## config.mk

```make
export PLATFORM = asap7
export DESIGN_NAME = bp_stream_host_regs
export DESIGN_NICKNAME = d
export VERILOG_FILES = /design/src/rtl/bp_stream_host_pkg.sv /design/src/rtl/bp_stream_host_fifo.sv /design/src/rtl/bp_stream_host_regs.sv
export SDC_FILE = /design/constraint.sdc
export NUM_CORES = 1
export LEC_CHECK = 0
export BUFFER_PORTS_ARGS = -buffer_cell BUFx2_ASAP7_75t_R
export CORE_ASPECT_RATIO = 1.75
export CORE_MARGIN = 2
export CORE_UTILIZATION = 61
export CORNER = TC
export CTS_CLUSTER_DIAMETER = 25
export DETAILED_ROUTE_END_ITERATION = 8
export PLACE_DENSITY_LB_ADDON = 0.3
export SLEW_MARGIN = 20
export SYNTH_ARGS = -nofsm -noshare
export SYNTH_HDL_FRONTEND = slang
export SYNTH_SLANG_ARGS = --single-unit
```

## constraint.sdc

```tcl
# times in ps, capacitances in fF
create_clock -name clk_i -period 590 [get_ports clk_i]
set_input_delay 0 -clock clk_i [delete_from_list [all_inputs] [get_ports clk_i]]
set_output_delay 0 -clock clk_i [all_outputs]
set_load 10 [all_outputs]
```

## src/rtl/bp_stream_host_pkg.sv

```systemverilog
// Shared constants and FSM state type for the BP stream host register bank.
package bp_stream_host_pkg;

    localparam logic [7:0] OFF_OUT_COUNT  = 8'h00;
    localparam logic [7:0] OFF_OUT_DATA   = 8'h04;
    localparam logic [7:0] OFF_IN_DATA    = 8'h08;
    localparam logic [7:0] OFF_IN_SPACE   = 8'h0C;
    localparam logic [7:0] OFF_STATUS     = 8'h10;
    localparam logic [7:0] OFF_IRQ_THRESH = 8'h14;

    localparam logic [31:0] UNDERFLOW_WORD = 32'hDEAD_BEEF;

    localparam logic [1:0] RESP_OKAY   = 2'b00;
    localparam logic [1:0] RESP_SLVERR = 2'b10;

    typedef enum logic [1:0] {
        e_idle  = 2'd0,
        e_bresp = 2'd1,
        e_rresp = 2'd2
    } state_e;

endpackage

```

## src/rtl/bp_stream_host_fifo.sv

```systemverilog
// Ready/valid FIFO with occupancy count; els_p must be a power of 2.
module bp_stream_host_fifo #(
    parameter int width_p = 32,
    parameter int els_p   = 4
) (
    input  logic                         clk_i,
    input  logic                         reset_n_i,
    input  logic                         v_i,
    input  logic [width_p-1:0]           data_i,
    output logic                         ready_o,
    output logic                         v_o,
    output logic [width_p-1:0]           data_o,
    input  logic                         ready_i,
    output logic [$clog2(els_p+1)-1:0]   count_o
);
    localparam int cnt_w_lp = $clog2(els_p+1);
    localparam int ptr_w_lp = $clog2(els_p);

    logic [width_p-1:0]  r_mem [els_p];
    logic [ptr_w_lp-1:0] r_rd_ptr;
    logic [ptr_w_lp-1:0] r_wr_ptr;
    logic [cnt_w_lp-1:0] r_count;
    logic                w_push;
    logic                w_pop;

    // Ready depends on fullness alone: no pop-to-push bypass when full.
    assign ready_o = (r_count != cnt_w_lp'(els_p));
    assign v_o     = (r_count != '0);
    assign data_o  = r_mem[r_rd_ptr];
    assign count_o = r_count;
    assign w_push  = v_i & ready_o;
    assign w_pop   = v_o & ready_i;

    always_ff @(posedge clk_i) begin
        if (w_push) begin
            r_mem[r_wr_ptr] <= data_i;
        end
    end

    always_ff @(posedge clk_i or negedge reset_n_i) begin
        if (!reset_n_i) begin
            r_rd_ptr <= '0;
            r_wr_ptr <= '0;
            r_count  <= '0;
        end else begin
            if (w_push) r_wr_ptr <= r_wr_ptr + ptr_w_lp'(1);
            if (w_pop)  r_rd_ptr <= r_rd_ptr + ptr_w_lp'(1);
            case ({w_push, w_pop})
                2'b10:   r_count <= r_count + cnt_w_lp'(1);
                2'b01:   r_count <= r_count - cnt_w_lp'(1);
                default: r_count <= r_count;
            endcase
        end
    end

endmodule

```

## src/rtl/bp_stream_host_regs.sv

```systemverilog
// Host AXI-lite register bank bridging the BP MMIO word streams.
// Optional BP_STREAM_HOST_IRQ_EN adds irq_o and the IRQ_THRESH register.
module bp_stream_host_regs
    import bp_stream_host_pkg::*;
#(
    parameter int s_axil_addr_width_p = 32,
    parameter int s_axil_data_width_p = 32,
    parameter int stream_data_width_p = 32,
    parameter int out_els_p           = 16,
    parameter int in_els_p            = 4
) (
    input  logic                           clk_i,
    input  logic                           reset_n_i,
    input  logic [s_axil_addr_width_p-1:0] s_axil_awaddr_i,
    input  logic                           s_axil_awvalid_i,
    output logic                           s_axil_awready_o,
    input  logic [s_axil_data_width_p-1:0] s_axil_wdata_i,
    input  logic [3:0]                     s_axil_wstrb_i,
    input  logic                           s_axil_wvalid_i,
    output logic                           s_axil_wready_o,
    output logic [1:0]                     s_axil_bresp_o,
    output logic                           s_axil_bvalid_o,
    input  logic                           s_axil_bready_i,
    input  logic [s_axil_addr_width_p-1:0] s_axil_araddr_i,
    input  logic                           s_axil_arvalid_i,
    output logic                           s_axil_arready_o,
    output logic [s_axil_data_width_p-1:0] s_axil_rdata_o,
    output logic [1:0]                     s_axil_rresp_o,
    output logic                           s_axil_rvalid_o,
    input  logic                           s_axil_rready_i,
    input  logic                           stream_v_i,
    input  logic [stream_data_width_p-1:0] stream_data_i,
    output logic                           stream_ready_o,
    output logic                           stream_v_o,
    output logic [stream_data_width_p-1:0] stream_data_o,
    input  logic                           stream_ready_i,
`ifdef BP_STREAM_HOST_IRQ_EN
    output logic                           irq_o,
`endif
    output logic [1:0]                     dbg_state_o
);
    localparam int out_cw_lp = $clog2(out_els_p+1);
    localparam int in_cw_lp  = $clog2(in_els_p+1);

    state_e                         r_state;
    logic                           r_run;
    logic                           r_bvalid;
    logic                           r_rvalid;
    logic [1:0]                     r_bresp;
    logic [1:0]                     r_rresp;
    logic [s_axil_data_width_p-1:0] r_rdata;
    logic [1:0]                     r_status;

    logic [7:0]                     w_waddr;
    logic [7:0]                     w_raddr;
    logic                           w_wr_acc;
    logic                           w_rd_acc;
    logic                           w_wr_map;
    logic                           w_rd_map;
    logic [s_axil_data_width_p-1:0] w_rd_data;
    logic                           w_out_ready;
    logic                           w_out_v;
    logic [stream_data_width_p-1:0] w_out_head;
    logic [out_cw_lp-1:0]           w_out_count;
    logic [s_axil_data_width_p-1:0] w_out_count_ext;
    logic                           w_in_ready;
    logic [in_cw_lp-1:0]            w_in_count;
    logic [in_cw_lp-1:0]            w_in_space;
    logic                           w_pop_out;
    logic                           w_push_in;
    logic [1:0]                     w_set;
    logic [1:0]                     w_clr;
    logic                           w_unused;
`ifdef BP_STREAM_HOST_IRQ_EN
    logic [s_axil_data_width_p-1:0] r_irq_thresh;
    logic                           r_irq;
`endif

    assign w_unused = ^{s_axil_wstrb_i, s_axil_awaddr_i, s_axil_araddr_i};

    assign w_waddr = {s_axil_awaddr_i[7:2], 2'b00};
    assign w_raddr = {s_axil_araddr_i[7:2], 2'b00};

    // r_run holds every ready low until the first clock after reset release.
    assign w_wr_acc = r_run && (r_state == e_idle) && s_axil_awvalid_i && s_axil_wvalid_i;
    assign w_rd_acc = r_run && (r_state == e_idle) && s_axil_arvalid_i &&
                      !(s_axil_awvalid_i && s_axil_wvalid_i);

    assign s_axil_awready_o = w_wr_acc;
    assign s_axil_wready_o  = w_wr_acc;
    assign s_axil_arready_o = w_rd_acc;
    assign s_axil_bvalid_o  = r_bvalid;
    assign s_axil_bresp_o   = r_bresp;
    assign s_axil_rvalid_o  = r_rvalid;
    assign s_axil_rresp_o   = r_rresp;
    assign s_axil_rdata_o   = r_rdata;
    assign stream_ready_o   = r_run & w_out_ready;
    assign dbg_state_o      = r_state;

    assign w_out_count_ext = s_axil_data_width_p'(w_out_count);
    assign w_in_space      = in_cw_lp'(in_els_p) - w_in_count;
    assign w_pop_out       = w_rd_acc && (w_raddr == OFF_OUT_DATA);
    assign w_push_in       = w_wr_acc && (w_waddr == OFF_IN_DATA);

    bp_stream_host_fifo #(.width_p(stream_data_width_p), .els_p(out_els_p)) out_fifo (
        .clk_i    (clk_i),
        .reset_n_i(reset_n_i),
        .v_i      (stream_v_i & r_run),
        .data_i   (stream_data_i),
        .ready_o  (w_out_ready),
        .v_o      (w_out_v),
        .data_o   (w_out_head),
        .ready_i  (w_pop_out),
        .count_o  (w_out_count)
    );

    bp_stream_host_fifo #(.width_p(stream_data_width_p), .els_p(in_els_p)) in_fifo (
        .clk_i    (clk_i),
        .reset_n_i(reset_n_i),
        .v_i      (w_push_in),
        .data_i   (s_axil_wdata_i),
        .ready_o  (w_in_ready),
        .v_o      (stream_v_o),
        .data_o   (stream_data_o),
        .ready_i  (stream_ready_i),
        .count_o  (w_in_count)
    );

    always_comb begin
        w_wr_map = 1'b0;
        case (w_waddr)
            OFF_IN_DATA, OFF_STATUS: w_wr_map = 1'b1;
`ifdef BP_STREAM_HOST_IRQ_EN
            OFF_IRQ_THRESH:          w_wr_map = 1'b1;
`endif
            default:                 w_wr_map = 1'b0;
        endcase
    end

    always_comb begin
        w_rd_map  = 1'b1;
        w_rd_data = '0;
        case (w_raddr)
            OFF_OUT_COUNT:  w_rd_data = w_out_count_ext;
            OFF_OUT_DATA:   w_rd_data = w_out_v ? w_out_head : UNDERFLOW_WORD;
            OFF_IN_SPACE:   w_rd_data[in_cw_lp-1:0] = w_in_space;
            OFF_STATUS:     w_rd_data[1:0] = r_status;
`ifdef BP_STREAM_HOST_IRQ_EN
            OFF_IRQ_THRESH: w_rd_data = r_irq_thresh;
`endif
            default:        w_rd_map = 1'b0;
        endcase
    end

    // Sticky set takes precedence over a same-cycle write-1-to-clear.
    assign w_set = {w_push_in & ~w_in_ready, w_pop_out & ~w_out_v};
    assign w_clr = (w_wr_acc && (w_waddr == OFF_STATUS)) ? s_axil_wdata_i[1:0] : 2'b00;

    always_ff @(posedge clk_i or negedge reset_n_i) begin
        if (!reset_n_i) begin
            r_state  <= e_idle;
            r_run    <= 1'b0;
            r_bvalid <= 1'b0;
            r_rvalid <= 1'b0;
            r_bresp  <= RESP_OKAY;
            r_rresp  <= RESP_OKAY;
            r_rdata  <= '0;
            r_status <= 2'b00;
        end else begin
            r_run    <= 1'b1;
            r_status <= (r_status & ~w_clr) | w_set;
            case (r_state)
                e_idle: begin
                    if (w_wr_acc) begin
                        r_state  <= e_bresp;
                        r_bvalid <= 1'b1;
                        r_bresp  <= w_wr_map ? RESP_OKAY : RESP_SLVERR;
                    end else if (w_rd_acc) begin
                        r_state  <= e_rresp;
                        r_rvalid <= 1'b1;
                        r_rresp  <= w_rd_map ? RESP_OKAY : RESP_SLVERR;
                        r_rdata  <= w_rd_data;
                    end
                end
                e_bresp: begin
                    if (s_axil_bready_i) begin
                        r_state  <= e_idle;
                        r_bvalid <= 1'b0;
                    end
                end
                e_rresp: begin
                    if (s_axil_rready_i) begin
                        r_state  <= e_idle;
                        r_rvalid <= 1'b0;
                    end
                end
                default: r_state <= e_idle;
            endcase
        end
    end

`ifdef BP_STREAM_HOST_IRQ_EN
    always_ff @(posedge clk_i or negedge reset_n_i) begin
        if (!reset_n_i) begin
            r_irq_thresh <= s_axil_data_width_p'(1);
            r_irq        <= 1'b0;
        end else begin
            if (w_wr_acc && (w_waddr == OFF_IRQ_THRESH)) begin
                r_irq_thresh <= s_axil_wdata_i;
            end
            r_irq <= (w_out_count_ext >= r_irq_thresh) && (r_irq_thresh != '0);
        end
    end

    assign irq_o = r_irq;
`endif

endmodule
```

# Word-level counts from Yosys, hierarchy flattened
# Memory sizes are Yosys's and may differ from the RTL's.
# Cells that the tools add are included.
[word_totals]
ramBits = 640
in_bits = 141
mem_count = 2
output_inout_bits = 77
reg_bits = 63
[memory_table]
columns = ["memory", "words", "width", "rd", "rd_ports_with_merged_regs", "write_ports", "line_no", "rtl"]
rows = [
  ["out_fifo.r_mem", 16, 32, 1, 0, 1, "bp_stream_host_fifo.sv:19", "logic [width_p-1:0] r_mem [els_p];"],
  ["in_fifo.r_mem", 4, 32, 1, 0, 1, "bp_stream_host_fifo.sv:19", ""],
]
[op_classes]
add_sub_neg = 9
muxes = 27
n_eq_ne = 19
n_bitwise = 14
n_reduce_logical = 25
[ops]
columns = ["cell", "count"]
rows = [
  ["29-bit case mux with 2 select lines", 1],
  ["32-bit 2-to-1 mux", 1],
  ["2-bit 2-to-1 mux", 7],
  ["6-bit by 2-bit equality test with 1-bit output, second input constant", 2],
  ["6-bit by 3-bit equality test with 1-bit output, second input constant", 2],
  ["1-bit 2-to-1 mux", 11],
  ["2-bit inequality test, second input constant", 5],
  ["5-bit case mux with 2 select lines", 1],
  ["1-bit logical AND", 9],
  ["3-bit AND reduction", 3],
  ["4-bit by 1-bit adder with 4-bit output, second input constant", 2],
  ["1-bit AND", 8],
  ["8-bit zero test", 1],
  ["2-bit case mux with 4 select lines", 1],
  ["2-bit nonzero test", 4],
  ["2-bit by 1-bit equality test with 1-bit output, second input constant", 3],
  ["2-bit equality test, second input constant", 3],
  ["6-bit by 1-bit equality test with 1-bit output, second input constant", 1],
  ["3-bit inequality test, second input constant", 2],
  ["2-bit case mux with 3 select lines", 1],
  ["3-bit case mux with 2 select lines", 1],
  ["5-bit by 1-bit adder with 5-bit output, second input constant", 1],
  ["5-bit inequality test, second input constant", 1],
  ["5-bit nonzero test", 1],
  ["18 further kinds", 22],
]

# Depth between registers and ports, before layout
[depth]
word_depth = 9
mapped_depth = 11

# By module
# Synthesis repeated with hierarchy kept, for this count alone.
[unflattened]
cells_unflattened = 3605
area_unflattened_um2 = 479.084
[by_module_without_submodules]
columns = ["mod", "cells_per_inst", "instances", "area_per_inst_um2"]
rows = [
  ["bp_stream_host_fifo at out_fifo", 2709, 1, 357.429],
  ["bp_stream_host_fifo at in_fifo", 674, 1, 90.236],
  ["bp_stream_host_regs", 222, 1, 31.420],
]

# Worst setup path before layout
# Ideal clock, no wire load.
[synth_path]
path_kind = "register to register"
start = "register out_fifo.r_count[2] (netlist: out_fifo.count_o[2])"
end = "register out_fifo.r_count[3] (netlist: out_fifo.count_o[3])"
t_arrival_ps = 406.8
path_slack_ps = 164.3
path_buffers = 1
path_stages_with_launch = 12
setup_time_ps = 18.9
cell_sequence = "DFFASRHQNx1 > AND4x2 > AOI211x1 > BUFx6f > OR4x2 > INVx1 > FAx1 > INVx1 > FAx1 > NAND2x1 > OAI22x1 > XNOR2x2"
[synth_between]
elab_chain_len = 4
[synth_lines]
columns = ["item", "line_no", "rtl"]
rows = [
  ["start, declared", "bp_stream_host_fifo.sv:22", "logic [cnt_w_lp-1:0] r_count;"],
  ["start signal, assigned", "bp_stream_host_fifo.sv:49", "2'b10: r_count <= r_count + cnt_w_lp'(1);"],
  ["start signal, assigned", "bp_stream_host_fifo.sv:50", "2'b01: r_count <= r_count - cnt_w_lp'(1);"],
  ["start signal, assigned", "bp_stream_host_fifo.sv:51", "default: r_count <= r_count;"],
  ["5-bit inequality test / 5-bit nonzero test (equally long branches)", "bp_stream_host_fifo.sv:27, bp_stream_host_fifo.sv:28", ""],
  ["1-bit AND, on equally long branches", "bp_stream_host_fifo.sv:31, bp_stream_host_fifo.sv:32", ""],
  ["2-bit by 1-bit equality test with 1-bit output / 2-bit equality test (equally long branches)", "bp_stream_host_fifo.sv:48", "case ({w_push, w_pop})"],
  ["5-bit case mux with 2 select lines / 2-bit nonzero test (equally long branches)", "n/a", ""],
]
# Several ways; a longest one is shown, not always the timed one.
# A chain may end at the register's enable or synchronous reset.

# Worst setup path in the final report
[layout_path]
start = "register out_fifo.r_count[2] (netlist: out_fifo.count_o[2])"
end = "memory out_fifo.r_mem[5][9]"
[layout_between]
elab_chain_len = 4
[layout_lines]
columns = ["item", "line_no", "rtl"]
rows = [
  ["5-bit inequality test", "bp_stream_host_fifo.sv:27", "assign ready_o = (r_count != cnt_w_lp'(els_p));"],
  ["1-bit AND", "bp_stream_host_fifo.sv:31", "assign w_push = v_i & ready_o;"],
  ["1-bit 2-to-1 mux", "bp_stream_host_fifo.sv:35", "if (w_push) begin"],
  ["1-bit 2-to-1 mux (implied by the code)", "bp_stream_host_fifo.sv:36", "r_mem[r_wr_ptr] <= data_i;"],
  ["end, declared", "bp_stream_host_fifo.sv:19", ""],
]
# No other way between the ends.

==> summary by stage <==
Run status
The flow ran to the end, and the final reports show no timing, DRC or antenna violations.

Timing
Summed over all failing endpoints, the final setup total negative slack is 0 ps. Setup repair after global routing left no endpoint under its margin. Setup violations remaining at the end of the flow were counted as 0.

The total count of max-transition violations in the final report is 0. The worst pin sits at a relative slew slack of 24.49%. The final period utilization is about four fifths. For this run, the top clock speed supported by timing is approximately 2.1 GHz.

Hold timing on the final database bottoms out at a slack of 4.667 ps. The hold violation total from the final report is 0. The minimum clock period is 474.8 ps.

The actual transition at the worst max-transition pin is 241.6 ps. The final setup skew is 10.04 ps.

Clocking
In this run the number of H-tree levels came out at 2. The clock sink total is 701. The number of instances resized during post-cts repair is 0. The clock-pin slew reported for the worst setup and hold paths after clock tree synthesis is 21 ps. For the worst-skew pair, the clock arrives at the later sink with an insertion delay of just under 100 ps. In this run the post-CTS setup repair buffer count came out at 0. The number of clock buffers inserted by TritonCTS is 35.

The tree is rooted in a BUFx8. No sink is reached through more buffers than the 3 on the longest clock path. TritonCTS built the clock tree. The cts-stage hold buffer count is around 410.

Route
After detailed routing, the average wire length per cell comes to 2.321 um. The number of nets with antenna violations after detailed routing is 0. Wires add up to 10160 um. Signal routing reaches up to M5.

Summed over all nets, wire length on M3 after detailed routing comes to between 5000 and 6000 um. In the routed design, unresolved DRC markers number 0. Detailed routing inserted a total of 33170 vias. The detailed router put a total of roughly 3600 um of wire on M2. The routed design uses 981 um of M4 wire. After the first detailed-routing iteration, the DRC count stood at between 600 and 700. The pre-antenna-repair detailed-routing pass consisted of 5 iterations. Using the TritonRoute via totals, the vias-per-cell ratio works out to 7.581.

Setup path
At the worst endpoint, the required time is between 600 and 700 ps. The worst register-to-register path has a setup slack of 115 ps. The critical setup path kind is register to register.

The endpoint kind of the worst setup timing path is a register. The biggest fanout along the worst timing path is 20. STA classifies the critical path startpoint as a register. Data arrives at the worst endpoint at 556 ps.

Synth
Summed over all instances, the cell type with the most area after synthesis is DFFHQNx1. The top cell type's share of synthesized area is around two fifths. The number of unique standard cell types used by synthesis is 44.

The cell count after synthesis came out at 3682. Sorting the synthesized cells by area gives the leading types as DFFHQNx1 39%, NAND2x1 13%, OA21x2 7.2%. Summing the sequential cell areas from Yosys gives 43.79% of the chip area. The area of the mapped netlist is 479.0 um^2. The Yosys warning count is 1. The synthesized area per cell is 0.1301 um^2. In this run, synthesis produced a sequential element count of 701.

Final layout
The sequential cell area in the final layout is 209.7 um^2. 0 antenna diodes ended up in the layout. The number of cells in the finished layout apart from fillers is 4376. The final layout net count is 4221.

Of the cells placed in the final design, the portion with a size suffix greater than 1 is 35.65%. The area used by multi-input combinational logic is around 220 um^2. Compared with the post-synthesis result, the final layout area differs by 9.634%. Counting the fill cells in the layout gives between 3000 and 4000.

Placed design
Routability-driven placement finished with a final weighted congestion of 0.5536. Once detailed placement completed, the half-perimeter wirelength came to a little under 6000 um. The number of instances in the placed design is between 3000 and 4000. The port buffer count is 159.

Floorplanning
Pin placement for this block handled 218 I/O pins. The floorplan die height is 41.07 um. The die outline width is 25.18 um. For this configuration, the core starts out at a cell density of 61.78%.

In this run the standard cell core region covers 775.3 um^2. The floorplan die area is 0.001034 mm^2. The cell row count is 136.

Pwr
IR analysis of the VDD net gives a maximum drop of between 6000 and 7000 uV. The power per unit of standard cell area is 11300 mW/mm^2. Combinational logic is responsible for between 30 and 40% of the overall power. The internal portion of the total power is 0.004051 W. In this run switching power makes up 31.73% of total power. The total net switching power is 0.001882 W. The share of power burned in the clock network is 17.2%. The static power due to leakage is 458.9 nW.

Sequential cells burn 47.3% of the power.

Global routing
The number of global-route vias before repair is just under 30000. The largest net degree at the start of global routing is ~170. The global router's overall resource usage is 11.40%. The first global-routing pass estimated 15610 um of wire. The total overflow reported by the global router is 0.

Worst hold path
The tightest min-delay check is of the primary input to register type.

Run
The tool flagged a number of max-cap violations equal to 0.
final cells by class:
type,count,share of cell area [%]
multi-input combinational,2297,42.80
sequential,701,39.94
timing repair buffer,639,9.412
inverter,340,2.843
clock buffer,55,2.821
tap,272,1.510
tie,64,0.5331
clock inverter,8,0.1361
flip-flops by register name, summed over array words and instances (netlist names):
signal,cells
dbg_state_o,2
s_axil_rdata_o,32
s_axil_bvalid_o,1
s_axil_bresp_o,1
out_fifo.r_mem,512
s_axil_rvalid_o,1
out_fifo.r_rd_ptr,4
r_status,2
in_fifo.count_o,3
in_fifo.r_rd_ptr,2
out_fifo.count_o,5
in_fifo.r_mem,128
r_run,1
in_fifo.r_wr_ptr,2
s_axil_rresp_o,1
out_fifo.r_wr_ptr,4
critical path: stages, from the launching register on:
cell         delay [ps]
DFFASRHQNx1          75
AND4x2               56
AOI211x1             74
AND5x1              109
BUFx3                62
NOR2x1               19
AO21x1               19
BUFx2                18
cells by family after synthesis:
logic type	after synthesis	share of synthesized area [%]
AO/OA/AOI/OAI	1098	24.50
buffers and inverters	682	9.266
AND/OR/NAND/NOR	1181	21.80
adder cells (fa/ha/maj)	2	0.08523
XOR/XNOR	16	0.5388
other	2	0.01826
flip-flops	701	43.79
placed cells by master, fill, tap and decap left out, types with 8 or more instances in the layout:
master,Yosys,layout
AND3x1,14,14
OR2x2,39,39
NOR2x1,190,190
TIEHIx1,1,62
BUFx2,234,572
OR4x1,10,10
BUFx8,0,8
BUFx10,0,10
OR5x1,13,13
INVx1,340,337
AND2x2,56,56
DFFASRHQNx1,61,61
AO33x2,27,27
OA21x2,338,338
DFFHQNx1,640,640
BUFx16f,0,32
OAI21x1,133,133
BUFx3,79,48
AO21x1,278,278
BUFx6f,14,19
OA211x2,275,275
OR3x1,129,129
AO221x1,24,24
NAND2x1,712,712
XNOR2x2,14,14
synth_stat cells, drive strengths merged:
cell type  number
XOR2            1
AND4            8
AND2           56
AO21          278
XNOR2          15
OR2            39
AO221          24
OAI21         133
AND3           14
AOI21           6
DFFHQN        640
BUF           342
AOI211          2
NOR2          190
AOI221          3
OA211         275
OR4            11
OA21          338
OAI22           1
OA33            1
TIEHI           1
OR3           129
AO33           27
AO31            1
AND5            6
NOR3            2
TIELO           1
AO32            2
FA              2
INV           340
OR5            13
AO211           1
AOI22           5
OA22            1
NAND2         713
DFFASRHQN      61
power by group through the flow:
| stage | logic (W) | clock network (W) | registers [W] |
|---|---|---|---|
| finish | 0.00210 | 0.00102 | 0.00281 |
| detailed placement | 0.00201 | 0 | 0.00286 |
| global route | 0.00221 | 0.00106 | 0.00284 |
| global placement | 0.00199 | 0 | 0.00286 |
| CTS | 0.00210 | 0.00102 | 0.00281 |
| floorplan | 0.00186 | 0 | 0.00281 |
final timing paths:
path                                            startpoint                          endpoint  depth (start not counted)
setup / recovery           out_fifo.count_o[2]$_DFFE_PN0P_    out_fifo.r_mem[5][9]$_DFFE_PP_                          7
hold / removal                           stream_data_i[16]  out_fifo.r_mem[11][16]$_DFFE_PP_                          5
setup reg to reg           out_fifo.count_o[2]$_DFFE_PN0P_    out_fifo.r_mem[5][9]$_DFFE_PP_                          7
hold reg to reg            out_fifo.r_mem[10][0]$_DFFE_PP_   out_fifo.r_mem[10][0]$_DFFE_PP_                          1
max in group asynchronous                        reset_n_i     s_axil_rdata_o[7]$_DFFE_PN0P_                          6
min in group asynchronous                        reset_n_i   out_fifo.count_o[0]$_DFFE_PN0P_                          6
per-stage QoR:
stage | total power, W | setup slack, ps | utilization [%] | area (um^2)
after global placement | 0.004844 | 130.2 | 61.88 | 479.8
after detailed placement | 0.004870 | 124.2 | 61.88 | 479.8
after CTS | 0.005932 | 121.6 | 67.73 | 525.1
final | 0.005934 | 115.2 | 67.73 | 525.1
after global routing | 0.006104 | 101.3 | 67.73 | 525.1
after floorplan | 0.004674 | 164.3 | - | 481.7
layer usage:
layer / vias to the layer above / track usage, %
M1: 12870 / -
M2: 18380 / 25.86
M3: 1780 / 25.34
M4: 143 / 1.749
M5: 0 / 1.917
M6: 0 / 0
M7: - / 0
(Power assumes the default switching activity.)
